## config.mk

```make
export PLATFORM = ihp-sg13g2
export DESIGN_NAME = vga_timing_gen
export DESIGN_NICKNAME = d
export VERILOG_FILES = /design/src/rtl/vga_timing_gen.sv
export SDC_FILE = /design/constraint.sdc
export NUM_CORES = 1
export LEC_CHECK = 0
export BUFFER_PORTS_ARGS = -buffer_cell sg13g2_buf_1
export CORE_ASPECT_RATIO = 0.5
export CORE_MARGIN = 17
export CORE_UTILIZATION = 35
export DETAILED_ROUTE_END_ITERATION = 6
export GPL_ROUTABILITY_DRIVEN = 0
export PLACE_DENSITY = 0.59
export SETUP_SLACK_MARGIN = 0.05
export SLEW_MARGIN = 20
export SYNTH_ARGS = -nofsm -noshare
export SYNTH_HDL_FRONTEND = slang
export SYNTH_SLANG_ARGS = --single-unit
```

## constraint.sdc

```tcl
create_clock -name pixClk -period 1.75 [get_ports pixClk]
set_input_delay 0.0875 -clock pixClk [delete_from_list [all_inputs] [get_ports pixClk]]
set_output_delay 0.0875 -clock pixClk [all_outputs]
set_load 0.1 [all_outputs]
```

## src/rtl/vga_timing_gen.sv

```systemverilog
`default_nettype none
// ============================================================================
// Module : vga_timing_gen
// Brief  : Dual-mode VGA timing generator with pixel-clock-enable divider,
//          per-mode sync polarity and frame-boundary mode switching.
// Rev    : 1.0  initial release
// ============================================================================
module vga_timing_gen #(
    parameter int CW      = 11,
    parameter int PIX_DIV = 1,
    parameter int H0_DISP = 640,
    parameter int H0_FP   = 16,
    parameter int H0_PW   = 96,
    parameter int H0_BP   = 48,
    parameter int V0_DISP = 480,
    parameter int V0_FP   = 10,
    parameter int V0_PW   = 2,
    parameter int V0_BP   = 33,
    parameter int H1_DISP = 640,
    parameter int H1_FP   = 16,
    parameter int H1_PW   = 96,
    parameter int H1_BP   = 48,
    parameter int V1_DISP = 400,
    parameter int V1_FP   = 12,
    parameter int V1_PW   = 2,
    parameter int V1_BP   = 35,
    parameter bit H0_POL  = 1'b0,
    parameter bit V0_POL  = 1'b0,
    parameter bit H1_POL  = 1'b0,
    parameter bit V1_POL  = 1'b1
) (
    input  logic          pixClk,
    input  logic          rst_n,
    input  logic          en,
    input  logic          mode_sel,
    output logic          mode_active,
    output logic          mode_pending,
    output logic          hsync,
    output logic          vsync,
    output logic          video,
    output logic [CW-1:0] pix_x,
    output logic [CW-1:0] pix_y,
    output logic          line_start,
    output logic          frame_start
);

    localparam logic [CW-1:0] c_ONE      = CW'(1);
    localparam logic [3:0]    c_DIV_LAST = 4'(PIX_DIV - 1);

    // Display end, sync start, sync end (exclusive) and last count per axis/mode
    localparam logic [CW-1:0] c_H0_DE   = CW'(H0_DISP);
    localparam logic [CW-1:0] c_H0_SS   = CW'(H0_DISP + H0_FP);
    localparam logic [CW-1:0] c_H0_SE   = CW'(H0_DISP + H0_FP + H0_PW);
    localparam logic [CW-1:0] c_H0_LAST = CW'(H0_DISP + H0_FP + H0_PW + H0_BP - 1);
    localparam logic [CW-1:0] c_V0_DE   = CW'(V0_DISP);
    localparam logic [CW-1:0] c_V0_SS   = CW'(V0_DISP + V0_FP);
    localparam logic [CW-1:0] c_V0_SE   = CW'(V0_DISP + V0_FP + V0_PW);
    localparam logic [CW-1:0] c_V0_LAST = CW'(V0_DISP + V0_FP + V0_PW + V0_BP - 1);
    localparam logic [CW-1:0] c_H1_DE   = CW'(H1_DISP);
    localparam logic [CW-1:0] c_H1_SS   = CW'(H1_DISP + H1_FP);
    localparam logic [CW-1:0] c_H1_SE   = CW'(H1_DISP + H1_FP + H1_PW);
    localparam logic [CW-1:0] c_H1_LAST = CW'(H1_DISP + H1_FP + H1_PW + H1_BP - 1);
    localparam logic [CW-1:0] c_V1_DE   = CW'(V1_DISP);
    localparam logic [CW-1:0] c_V1_SS   = CW'(V1_DISP + V1_FP);
    localparam logic [CW-1:0] c_V1_SE   = CW'(V1_DISP + V1_FP + V1_PW);
    localparam logic [CW-1:0] c_V1_LAST = CW'(V1_DISP + V1_FP + V1_PW + V1_BP - 1);

    logic [3:0]    r_div;
    logic [CW-1:0] r_hc;
    logic [CW-1:0] r_vc;
    logic          r_mode;
    logic          r_pend;
    logic          r_hs;
    logic          r_vs;
    logic          r_vid;
    logic [CW-1:0] r_px;
    logic [CW-1:0] r_py;
    logic          r_ls;
    logic          r_fs;

    logic [CW-1:0] w_h_de, w_h_ss, w_h_se, w_h_last;
    logic [CW-1:0] w_v_de, w_v_ss, w_v_se, w_v_last;
    logic          w_h_pol, w_v_pol;
    logic          w_tick;
    logic          w_h_end, w_v_end;
    logic          w_mode_nxt;
    logic          w_vid, w_hs_act, w_vs_act;

    assign w_h_de   = r_mode ? c_H1_DE   : c_H0_DE;
    assign w_h_ss   = r_mode ? c_H1_SS   : c_H0_SS;
    assign w_h_se   = r_mode ? c_H1_SE   : c_H0_SE;
    assign w_h_last = r_mode ? c_H1_LAST : c_H0_LAST;
    assign w_v_de   = r_mode ? c_V1_DE   : c_V0_DE;
    assign w_v_ss   = r_mode ? c_V1_SS   : c_V0_SS;
    assign w_v_se   = r_mode ? c_V1_SE   : c_V0_SE;
    assign w_v_last = r_mode ? c_V1_LAST : c_V0_LAST;
    assign w_h_pol  = r_mode ? H1_POL    : H0_POL;
    assign w_v_pol  = r_mode ? V1_POL    : V0_POL;

    assign w_tick   = en && (r_div == c_DIV_LAST);
    assign w_h_end  = (r_hc == w_h_last);
    assign w_v_end  = (r_vc == w_v_last);

    // The requested mode is only adopted on the very last pixel of a frame
    assign w_mode_nxt = (w_tick && w_h_end && w_v_end) ? mode_sel : r_mode;

    assign w_vid    = (r_hc < w_h_de) && (r_vc < w_v_de);
    assign w_hs_act = (r_hc >= w_h_ss) && (r_hc < w_h_se);
    assign w_vs_act = (r_vc >= w_v_ss) && (r_vc < w_v_se);

    always_ff @(posedge pixClk or negedge rst_n) begin
        if (!rst_n) begin
            r_div  <= '0;
            r_hc   <= '0;
            r_vc   <= '0;
            r_mode <= 1'b0;
            r_pend <= 1'b0;
            r_hs   <= ~H0_POL;
            r_vs   <= ~V0_POL;
            r_vid  <= 1'b0;
            r_px   <= '0;
            r_py   <= '0;
            r_ls   <= 1'b0;
            r_fs   <= 1'b0;
        end else if (en) begin
            r_div  <= w_tick ? 4'd0 : r_div + 4'd1;
            r_mode <= w_mode_nxt;
            r_pend <= (mode_sel != w_mode_nxt);
            r_ls   <= w_tick && (r_hc == '0);
            r_fs   <= w_tick && (r_hc == '0) && (r_vc == '0);
            if (w_tick) begin
                // Outputs reflect the pixel being left, in the mode it belongs to
                r_vid <= w_vid;
                r_px  <= w_vid ? r_hc : '0;
                r_py  <= w_vid ? r_vc : '0;
                r_hs  <= w_hs_act ? w_h_pol : ~w_h_pol;
                r_vs  <= w_vs_act ? w_v_pol : ~w_v_pol;
                if (w_h_end) begin
                    r_hc <= '0;
                    r_vc <= w_v_end ? '0 : r_vc + c_ONE;
                end else begin
                    r_hc <= r_hc + c_ONE;
                end
            end
        end else begin
            r_ls <= 1'b0;
            r_fs <= 1'b0;
        end
    end

    assign mode_active  = r_mode;
    assign mode_pending = r_pend;
    assign hsync        = r_hs;
    assign vsync        = r_vs;
    assign video        = r_vid;
    assign pix_x        = r_px;
    assign pix_y        = r_py;
    assign line_start   = r_ls;
    assign frame_start  = r_fs;

endmodule
`default_nettype wire

```

After elaboration in Yosys (flattened, before gate mapping):

Cells that the tools add are included.

* output and inout port bits: 29
* logic and storage cells: 53
* input port bits: 4
* register bits: 55

* $add $sub $neg: 3
* bitwise logic cells: 1
* reduce and logical (&&, ||, !) cells: 13
* eq/ne operators: 3
* multiplexer cells: 15
* magnitude comparators: 6

Operators by type and width (number)
* $mux W11: 4
* $add A11 B1 Y11 const B: 2
* $logic_not A11 Y1: 2
* $lt A11 B10 Y1 const B: 2
* $lt A11 B9 Y1: 2
* $mux W7: 3
* $eq A11 B10 Y1: 1
* $eq A11 B10 Y1 const B: 1
* $ge A11 B10 Y1 const B: 1
* $ge A11 B9 Y1: 1
* $mux W10: 1
* $logic_and A1 B1 Y1: 8
* $mux W1: 6
* $add A4 B1 Y4 const B: 1
* $logic_not A4 Y1: 1
* $mux W4: 1
* $reduce_and A3 Y1: 1
* $reduce_and A2 Y1: 1
* $ne A1 B1 Y1: 1
* $not A1 Y1: 1

Logic depth before layout (Yosys ltp):

Gate-level depths: netlist of run 1.

* word-level depth: 6
* mapped depth: 6
* depth with buffers taken out: 5

Worst setup path after synthesis of run 1:

OpenSTA, ideal clock, no wires.

* path kind: register -> register
* start: reg r_mode (netlist: mode_active)
* end: reg r_mode (netlist: mode_active)
* library setup time: 121 ps
* period minus slack after synthesis: 1299 ps
* data required time: 1629 ps
* arrival time: 1178 ps
* cell stages (with the launch flop): 6
* path slack: 451 ps
* buffers on the path: 0
* path through: dfrbpq_1 -> inv_1 -> and4_1 -> o21ai_1 -> nor2_2 -> mux2_1

* word-level cells in the longest chain between the ends: 4

Ends and longest elaborated chain
* start, declared: RTL line 71 `logic r_mode;`
* start signal, assigned: RTL line 127 `r_mode <= w_mode_nxt;`
* $mux W10: RTL line 96 `assign w_v_last = r_mode ? c_V1_LAST : c_V0_LAST;`
* $eq A11 B10 Y1: RTL line 102 `assign w_v_end = (r_vc == w_v_last);`
* $logic_and A1 B1 Y1: RTL line 105 `assign w_mode_nxt = (w_tick && w_h_end && w_v_end) ? mode_sel : r_mode;`
* $mux W1 (*): RTL line 105

Every way passes the cells marked *; elsewhere a longest branch is shown, timed or not.
A chain may end at the register's enable or synchronous reset.

Final worst setup path of run 1:

* start: reg r_hc[9]
* end: reg r_mode (netlist: mode_active)

* word-level cells in the longest chain between the ends: 4

Ends and longest elaborated chain
* start, declared: RTL line 69 `logic [CW-1:0] r_hc;`
* start signal, assigned: RTL line 142 `r_hc <= r_hc + c_ONE;`
* $eq A11 B10 Y1: RTL line 101 `assign w_h_end = (r_hc == w_h_last);`
* $logic_and A1 B1 Y1 (2 in a row): RTL line 105
* $mux W1: RTL line 105

Every way passes these cells.

==> impl_metrics.yaml, run 1 <==
outcome:
  outcome: "complete, no violations"
clock_network:
  post_cts_resized: 0
  ctsHtreeMaxLevel: 3
  clk_transition_reported_paths_ns: 0.03
  post-cts-setup-buffers: 0
  max-clock-path-buffers: 2
  cts_sink_count: 52
  cts_tree: "done"
  tritoncts.num_buffers: 9
  cts-hold-fix-buffers: 0
  cts_root_buf: "buf_8"
  worstSkewPairLatency_ns: 0.17
drt:
  final_antenna_net_count: 0
  drt_iter0_markers: 173
  detail_route.wirelength_um: 7820
  dr_total_vias: 1846
  drc: 0
  detailroute.wirelength.metal3_um: 3560
  detailed_routed_wire_length_on_metal4_um: 110
  routedLengthmetal2_um: 4140
  drt-vias-per-instance: 6.24
  firstDrtPassIters: 4
  wl_per_cell_um: 26.4
min_path:
  min_from: "mode_sel"
  hp-class: "input pin to flip-flop"
  min_to: "mode_active$_DFFE_PN0P_"
  min_delay_path_depth: 2
floorplan:
  io_pins: 33
  taps: 0
  initial_utilization_pct: 37.4
  die-width_um: 195
  dieHeight_um: 115
  std_cell_rows: 20
  floorplan.die_area_um2: 22300
  core_um2: 12200
placed_design:
  port_buffers: 29
  dp_hpwl_um: 5790
  placed_area_um2: 4800
  pre_cts_slack_ns: 0.334
global_route:
  global_route.overflow_total: 0
  grt_start_max_net_pins: 9
  global_route.usage.total_pct: 5.08
  first_pass_grt_wire_length_um: 12900
  grt_pass1_vias: 1974
  antenna_violations_before_repair: 0
critical_path:
  crit-reg2reg-capture: "mode_active$_DFFE_PN0P_"
  reg2reg_depth: 6
  ff2ff_setup_slack_ns: 0.35
  critPathCaptureType: "flip-flop"
  critPathArrivalTime_ns: 1.46
  critical_path_required_ns: 1.81
  crit_type: "flip-flop to flip-flop"
  worst_r2r_startpoint: "r_hc[9]$_DFFE_PN0P_"
  timing.critical_path.from_type: "flip-flop"
  critical_path_peak_fanout: 8
synthesis:
  yosysUniqueCellTypes: 31
  gate_count_of_the_mapped_netlist: 241
  synth_seq_cells: 52
  ys.warnings.count: 1
  syn_avg_cell_area_um2: 18.8
  synth_seq_area_share_pct: 56.1
  post_syn_area_um2: 4540
power_and_ir_drop:
  leakagePower_nw: 465
  power_density_nw_per_um2: 611
  vdd_ir_drop_max_mv: 3.84
finish:
  antenna_cells_inserted: 0
  multiInputGateArea_um2: 1800
  count_of_fill_cells_added_during_filler_insertion: 749
  area.growth.synth_to_final_pct: 10.8
  fraction_of_layout_instances_using_a_drive_strength_above_1_pct: 5.41
  number_of_nets_in_the_final_layout: 298
  design_area_um2: 5030
  seq_area_um2: 2550
flow_run:
  timing.max_cap.violations: 0
sta:
  period_share_pct: 80.2
  clock-skew-final_ns: 0.00167
  final-setup-viol-count: 0
  timing_hold_violations_final: 0
  post-route-min-period_ns: 1.40
  fanout_violations: 0
  worst_pin_slew_ns: 0.427
  fmaxAchievable_mhz: 712
  timing_max_transition_violations_final: 0
  unrepaired_setup_endpoints_after_global_routing: "false"
  totalNegativeSetupSlack_ns: 0
  worst_slack_ns: 0.346
  max_slew_margin_pct: 83.0
-- placed cells by master, fill, tap and decap left out, drive strengths merged, types with 2 or more instances in the layout --
cell type and count:
nor4 8, and3 2, buf 61, mux2 2, and4 6, o21ai 10
xor2 7, nand4 5, nor2b 2, nand2b 5, a21oi 2, and2 26
a21o 21, dfrbpq 52, inv 13, nor3 9, a22oi 5, tielo 3
or2 5, xnor2 14, nand2 13, nand3 10, or3 2, nor2 11
-- metrics by stage --
step | power, mW | hold WS (ns) | utilization (%) | std cells
2_1_floorplan | 2.30 | 0.185 | - | 243
3_3_place_gp | 2.41 | 0.275 | 39.5 | 283
3_5_place_dp | 2.42 | 0.276 | 39.5 | 283
4_1_cts | 3.10 | 0.113 | 41.4 | 296
5_1_grt | 3.18 | 0.114 | 41.4 | 296
6_report | 3.08 | 0.120 | 41.4 | 296
-- final cells by class --
cell class,count,share of cell area (%)
Clock buffer,9,4.22
Clock inverter,4,0.433
Inverter,9,0.973
Multi-Input combinational cell,167,35.8
Sequential cell,52,50.6
Tie cell,3,0.433
Timing Repair Buffer,52,7.50
-- state kept, by name, summed over array words and instances, names as in the netlist --
signal	count
frame_start	1
hsync	1
line_start	1
mode_active	1
mode_pending	1
pix_x	10
pix_y	9
r_div	4
r_hc	11
r_vc	11
video	1
vsync	1
-- Yosys cell counts, drive strengths merged --
cell	instances	area [µm²]
nor2b	2	18.1
xnor2	14	203
and2	26	236
nor4	8	98.0
o21ai	10	90.7
nand3b	1	12.7
nor2	11	90.7
and4	6	87.1
nand2	13	94.3
or2	5	45.4
a21oi	2	18.1
inv	9	49.0
nand2b	5	56.2
a21o	21	267
nand3	10	90.7
or4	1	16.3
or3	2	25.4
and3	2	25.4
nor3	9	81.6
buf	12	134
a22oi	5	54.2
tielo	1	7.26
nand4	5	54.4
dfrbpq	52	2550
mux2	2	36.3
xor2	7	102
-- layer usage --
metal,vias up,GRT usage [%],part of all wire [%]
Metal5,-,0,0
Metal4,0,0,1.4
Metal3,26,7.89,46
Metal2,842,13.2,53
Metal1,978,-,-
-- report_power, final --
part / total (mW) / switching [mW] / internal, mW
clock: 0.672 / 0.287 / 0.385
combinational: 0.477 / 0.343 / 0.134
sequential: 1.93 / 0.103 / 1.82
total: 3.08 / 0.733 / 2.34
-- worst max path at each step --
| stage | cells past startpoint | endpoint | startpoint | slack [ns] |
|---|---|---|---|---|
| after floorplan | 5 | mode_active$_DFFE_PN0P_ | mode_active$_DFFE_PN0P_ | 0.45 |
| after global placement | 6 | mode_active$_DFFE_PN0P_ | r_hc[9]$_DFFE_PN0P_ | 0.36 |
| after detailed placement | 6 | mode_active$_DFFE_PN0P_ | r_hc[9]$_DFFE_PN0P_ | 0.33 |
| after CTS | 6 | mode_active$_DFFE_PN0P_ | r_hc[9]$_DFFE_PN0P_ | 0.32 |
| after global routing | 6 | r_vc[2]$_DFFE_PN0P_ | r_hc[9]$_DFFE_PN0P_ | 0.14 |
| final | 6 | mode_active$_DFFE_PN0P_ | r_hc[9]$_DFFE_PN0P_ | 0.35 |
-- critical path: stages, from the launching register on --
cell and delay, ns:
dfrbpq_1 0.26, nand3b_1 0.11, nor4_1 0.24, nand3_1 0.15, buf_1 0.19, nor2_2 0.15
mux2_1 0.19
-- cell families (layout without fill, tap and decap cells) --
family	after synthesis	in the layout	share of synthesized area, %
simple gates	106	106	22.7
mux	2	2	0.799
xor+xnor	21	21	6.71
other cells	1	3	0.160
compound gates	38	38	9.46
flops	52	52	56.1
buf+inv	21	74	4.04
(Power assumes the default switching activity.)
==> run 2, diff against run 1 <==
clock period = 1.36 ns   (was 1.75 ns; I/O delays follow)
==> run 2 against run 1 <==
Worst setup slack worse by 0.23 ns. Die area stayed put. Combinational power is 47% higher. Largest cell class unchanged. Clock skew is 0.0021 ns higher. First-iteration DRC count is 15% lower. Global-route usage is 0.15 points higher. Sequential power is 26% higher. Via count is 4.7% higher. Highest routed layer unchanged. Critical path depth stayed put. Worst hold slack worse by 0.023 ns. Largest power group unchanged.
==> impl_metrics.yaml, run 2 (synthesis gave the netlist of run 1 again) <==
sta:
  worst_pin_slew_ns: 0.426
  max_slew_margin_pct: 83.0
  fanout_violations: 0
  period_share_pct: 91.3
  final-setup-viol-count: 0
  clock-skew-final_ns: 0.00374
  fmaxAchievable_mhz: 806
  post-route-min-period_ns: 1.24
  timing_hold_violations_final: 0
  totalNegativeSetupSlack_ns: 0
  unrepaired_setup_endpoints_after_global_routing: "false"
  timing_max_transition_violations_final: 0
global_route:
  grt_util_metal2_pct: 13.1
  globalRoute.busiestLayer: "Metal2"
  first_pass_grt_wire_length_um: 13200
  grt_start_max_net_pins: 9
  groute.layer.metal3.usage_pct: 8.46
  grt_util_metal4_pct: 0
  grt_pass1_vias: 2068
  global_route.overflow_total: 0
  global_route.usage.total_pct: 5.22
  antenna_violations_before_repair: 0
power_and_ir_drop:
  leakagePower_nw: 457
  power_switching_share_pct: 24.1
  p_int_mw: 3.04
  power.sequential.fraction_pct: 60.9
  clockPowerShare_pct: 21.7
  combinationalPowerShare_pct: 17.4
  power.net_switching_mw: 0.965
  vdd_ir_drop_max_mv: 8.90
  power_density_nw_per_um2: 766
clock_network:
  cts_root_buf: "buf_8"
  cts_sink_count: 52
  worstSkewPairLatency_ns: 0.18
  tritoncts.num_buffers: 9
  clk_transition_reported_paths_ns: 0.03
  cts_tree: "done"
  max-clock-path-buffers: 2
  ctsHtreeMaxLevel: 3
drt:
  firstDrtPassIters: 4
  final_antenna_net_count: 0
  wl_per_cell_um: 25.7
  drt-vias-per-instance: 6.14
  drt_iter0_markers: 147
  dr_total_vias: 1933
  drc: 0
  detail_route.wirelength_um: 8080
floorplan:
  die-width_um: 195
  io_pins: 33
  dieHeight_um: 115
  initial_utilization_pct: 37.4
  std_cell_rows: 20
  taps: 0
  core_um2: 12200
  floorplan.die_area_um2: 22300
finish:
  final_core_util_pct: 43.1
  area.growth.synth_to_final_pct: 15.3
  antenna_cells_inserted: 0
  fraction_of_layout_instances_using_a_drive_strength_above_1_pct: 7.94
  number_of_nets_in_the_final_layout: 317
  count_of_fill_cells_added_during_filler_insertion: 743
  final_common_cell: "buf_1"
  layout_common_cells: "buf_1, dfrbpq_1, and2_1"
  design_area_um2: 5230
critical_path:
  critical_path_required_ns: 1.41
  worst_setup_ep: "r_hc[10]$_DFFE_PN0P_"
  ff2ff_setup_slack_ns: 0.12
  critPathArrivalTime_ns: 1.29
  critPathCaptureType: "flip-flop"
  reg2reg_depth: 6
  crit-reg2reg-capture: "r_hc[10]$_DFFE_PN0P_"
  worst_r2r_startpoint: "r_div[1]$_DFFE_PN0P_"
  worst_path_largest_cell_delay_ns: 0.21
  timing.critical_path.from_type: "flip-flop"
  worst_path_most_repeated_cell: "buf_1"
  cpMaxStageDelayCell: "nand4_1"
  cell_by_cell_trace_of_the_critical_path: "buf_1 > nor4_2 > buf_1 > nand4_1 > nor2_1 > xor2_1"
  crit_type: "flip-flop to flip-flop"
  startpoint: "r_div[1]$_DFFE_PN0P_"
  critical_path_peak_fanout: 6
outcome:
  outcome: "complete, no violations"
placed_design:
  port_buffers: 29
  placed_area_um2: 4940
  dp_hpwl_um: 6230
flow_run:
  timing.max_cap.violations: 0
min_path:
  hp-class: "input pin to flip-flop"
run 2: cell count changes in the layout (fill, tap and decap cells not counted):
cell and change:
buf_2 +3, nor3_2 +1, buf_1 +14, nor4_1 -2, buf_8 +1, a21oi_1 -1
buf_4 +1, nor3_1 -1, a21oi_2 +1, nor4_2 +2
run 2: worst min path at each step:
stage | start | endpoint | slack [ns] | cells past startpoint
CTS | mode_sel | mode_active$_DFFE_PN0P_ | 0.09 | 2
detailed placement | r_div[3]$_DFFE_PN0P_ | r_div[3]$_DFFE_PN0P_ | 0.28 | 1
finish | mode_sel | mode_active$_DFFE_PN0P_ | 0.1 | 2
global route | mode_sel | mode_active$_DFFE_PN0P_ | 0.09 | 2
global placement | r_div[3]$_DFFE_PN0P_ | r_div[3]$_DFFE_PN0P_ | 0.27 | 1
floorplan | rst_n | frame_start$_DFF_PN0_ | 0.17 | 0
run 2: per-layer routing:
layer	vias up	part of all wire (%)	wire length (µm)
Metal2	890	53	4260
Metal3	31	46	3710
Metal1	1012	-	-
Metal5	-	0	0
Metal4	0	1.4	117
run 2: critical path: cells and delay by family (launching register included):
kind | cells | cell delay (ns)
and+or+nand+nor | 3 | 0.51
xor gates and xnor gates | 1 | 0.12
DFF | 1 | 0.19
buffers and inverters | 2 | 0.30
run 2: per-stage QoR:
stage	hold slack [ns]	setup slack (ns)	std cells	total power, mW
2_1_floorplan	0.165	0.0612	243	2.96
3_3_place_gp	0.272	0.106	299	3.13
3_5_place_dp	0.279	0.0144	299	3.15
4_1_cts	0.0879	0.0941	314	4.03
5_1_grt	0.0926	0.0454	315	4.15
6_report	0.0968	0.119	315	4.01
run 2: timing repair:
item / 4_1_cts / 5_1_grt
gates resized for setup: 1 / 4
hold buffers: 0 / 0
setup buffers: 2 / 1
hold endpoints to repair: 0 / 0
endpoints found under the setup margin: 14 / 20
pin swaps: 1 / 1
run 2: final cells by class:
class	instances	area, µm²	area share (%)
Inverter	9	49.0	0.936
Sequential cell	52	2550	48.7
Clock buffer	9	212	4.06
Tie cell	3	21.8	0.416
Timing Repair Buffer	71	544	10.4
Multi-Input combinational cell	167	1840	35.1
Clock inverter	4	21.8	0.416
run 2: power by group through the flow:
stage | registers, mW | logic, mW | clock network, mW
global placement | 2.45 | 0.680 | 0
finish | 2.44 | 0.699 | 0.869
detailed placement | 2.46 | 0.695 | 0
floorplan | 2.71 | 0.245 | 0
CTS | 2.43 | 0.702 | 0.895
global route | 2.45 | 0.750 | 0.949
==> run 3, diff against run 2 <==
==> constraint.sdc (replaced) <==
create_clock -name pixClk -period 1.36 [get_ports pixClk]
set_input_delay 0.136 -clock pixClk [delete_from_list [all_inputs] [get_ports pixClk]]
set_output_delay 0.136 -clock pixClk [all_outputs]
set_load 0.1 [all_outputs]
==> run 3 against run 2 <==
Fmax rose by 3.5%. Power is 0.53% lower. Global-route usage shrank 0.16 points. First-iteration DRC count is 26% lower. Sequential cell count is the same. Clock skew fell by 0.00076 ns. Combinational power is 2% lower. Clock-buffer cell count unchanged. Critical path depth down 1. Sequential share of layout area up 0.41 points. Worst hold slack gained 0.072 ns. Final cell count decreased by 0.63%.
==> impl_metrics.yaml, run 3 (synthesis gave the netlist of run 1 again) <==
floorplan:
  io_pins: 33
  floorplan.die_area_um2: 22300
  core_um2: 12200
  initial_utilization_pct: 37.4
  die-width_um: 195
  std_cell_rows: 20
  dieHeight_um: 115
  taps: 0
sta:
  hold-worst-slack_ns: 0.168
  worst_pin_slew_ns: 0.425
  timing_hold_violations_final: 0
  fanout_violations: 0
  period_share_pct: 88.1
  totalNegativeSetupSlack_ns: 0
  clock-skew-final_ns: 0.00299
  timing_max_transition_violations_final: 0
  fmaxAchievable_mhz: 834
  unrepaired_setup_endpoints_after_global_routing: "true"
  final-setup-viol-count: 0
  max_slew_margin_pct: 83.1
  post-route-min-period_ns: 1.20
power_and_ir_drop:
  vdd_ir_drop_max_mv: 8.00
  power_density_nw_per_um2: 768
  total_design_power_mw: 3.99
  leakagePower_nw: 456
placed_design:
  placed_area_um2: 4940
  dp_hpwl_um: 6120
  port_buffers: 29
critical_path:
  critical_path_peak_fanout: 7
  critical_path_required_ns: 1.42
  timing.critical_path.from_type: "flip-flop"
  critPathArrivalTime_ns: 1.26
  crit_type: "flip-flop to flip-flop"
  critPathCaptureType: "flip-flop"
flow_run:
  timing.max_cap.violations: 0
global_route:
  globalRoute.busiestLayer: "Metal2"
  first_pass_grt_wire_length_um: 12800
  global_route.overflow_total: 0
  grt_pass1_vias: 2046
  grt_util_metal2_pct: 12.3
  grt_util_metal4_pct: 0
  groute.layer.metal3.usage_pct: 8.54
  antenna_violations_before_repair: 0
  global_route.usage.total_pct: 5.06
  grt_start_max_net_pins: 9
finish:
  number_of_nets_in_the_final_layout: 315
  final_common_cell: "buf_1"
  design_area_um2: 5190
  count_of_fill_cells_added_during_filler_insertion: 749
  layout_common_cells: "buf_1, dfrbpq_1, and2_1"
  antenna_cells_inserted: 0
  fraction_of_layout_instances_using_a_drive_strength_above_1_pct: 7.99
  final_core_util_pct: 42.7
  area.growth.synth_to_final_pct: 14.3
drt:
  firstDrtPassIters: 4
  drt_iter0_markers: 109
  dr_total_vias: 1910
  detailroute.wirelength.metal3_um: 3780
  detail_route.wirelength_um: 7860
  drt-vias-per-instance: 6.10
  drc: 0
  wl_per_cell_um: 25.1
  routedLengthmetal2_um: 3940
  final_antenna_net_count: 0
  detailed_routed_wire_length_on_metal4_um: 137
clock_network:
  ctsHtreeMaxLevel: 3
  cts_sink_count: 52
  cts_tree: "done"
  tritoncts.num_buffers: 9
  cts_root_buf: "buf_8"
  worstSkewPairLatency_ns: 0.18
  cts-hold-fix-buffers: 0
  clk_transition_reported_paths_ns: 0.03
  max-clock-path-buffers: 2
outcome:
  outcome: "complete, no violations"
min_path:
  hp-class: "input pin to flip-flop"
==> run 3: cell types whose count changed in the layout (fill, tap and decap cells not counted), sizes merged <==
cell and change:
buf -2
==> run 3: timing repair <==
action                     4_1_cts  5_1_grt
hold endpoints to repair         0        0
gates resized for setup          1        2
cloned                           0        0
setup buffers                    0        0
setup endpoints to repair        1       22
==> run 3: power by group <==
part	internal, mW	switching [mW]
Combinational	0.196	0.485
Sequential	2.35	0.0930
Clock	0.496	0.372
Total	3.04	0.950
==> run 3: worst max-delay path: stages, from the launching register on <==
cell and delay [ns]:
dfrbpq_1 0.25, a21oi_1 0.10, nor4_1 0.26, nand4_1 0.22, a22oi_1 0.14, mux2_1 0.11
==> run 3: worst paths after layout <==
check / to / cells past startpoint / from / slack (ns)
max: vsync$_DFFE_PN1P_ / 5 / r_vc[6]$_DFFE_PN0P_ / 0.16
min: mode_active$_DFFE_PN0P_ / 2 / mode_sel / 0.17
max reg2reg: vsync$_DFFE_PN1P_ / 5 / r_vc[6]$_DFFE_PN0P_ / 0.16
min reg2reg: r_div[3]$_DFFE_PN0P_ / 1 / r_div[3]$_DFFE_PN0P_ / 0.29
max in group asynchronous: pix_y[3]$_DFFE_PN0P_ / 3 / rst_n / 0.62
min in group asynchronous: pix_x[2]$_DFFE_PN0P_ / 1 / rst_n / 0.26
==> run 3: cell type report <==
cell class	count	area [µm²]	share of cell area, %
tie cells	3	21.8	0.419
clock inverters	4	21.8	0.419
inverters	9	49.0	0.944
clock buffers	9	212	4.09
flip-flops and latches	52	2550	49.1
multi-input cells	167	1820	35.1
repair buffers	69	519	10.0
==> run 3: metrics by stage <==
stage	setup WS, ns	std cells
floorplan	0.0612	243
global placement	0.0983	300
detailed placement	0.0514	300
CTS	0.109	313
global route	0.0418	313
finish	0.161	313
==> run 3: per-layer routing <==
layer | share of wire (%) | vias up
Metal5 | 0 | -
Metal2 | 50 | 863
Metal1 | - | 1010
Metal3 | 48 | 37
Metal4 | 1.7 | 0
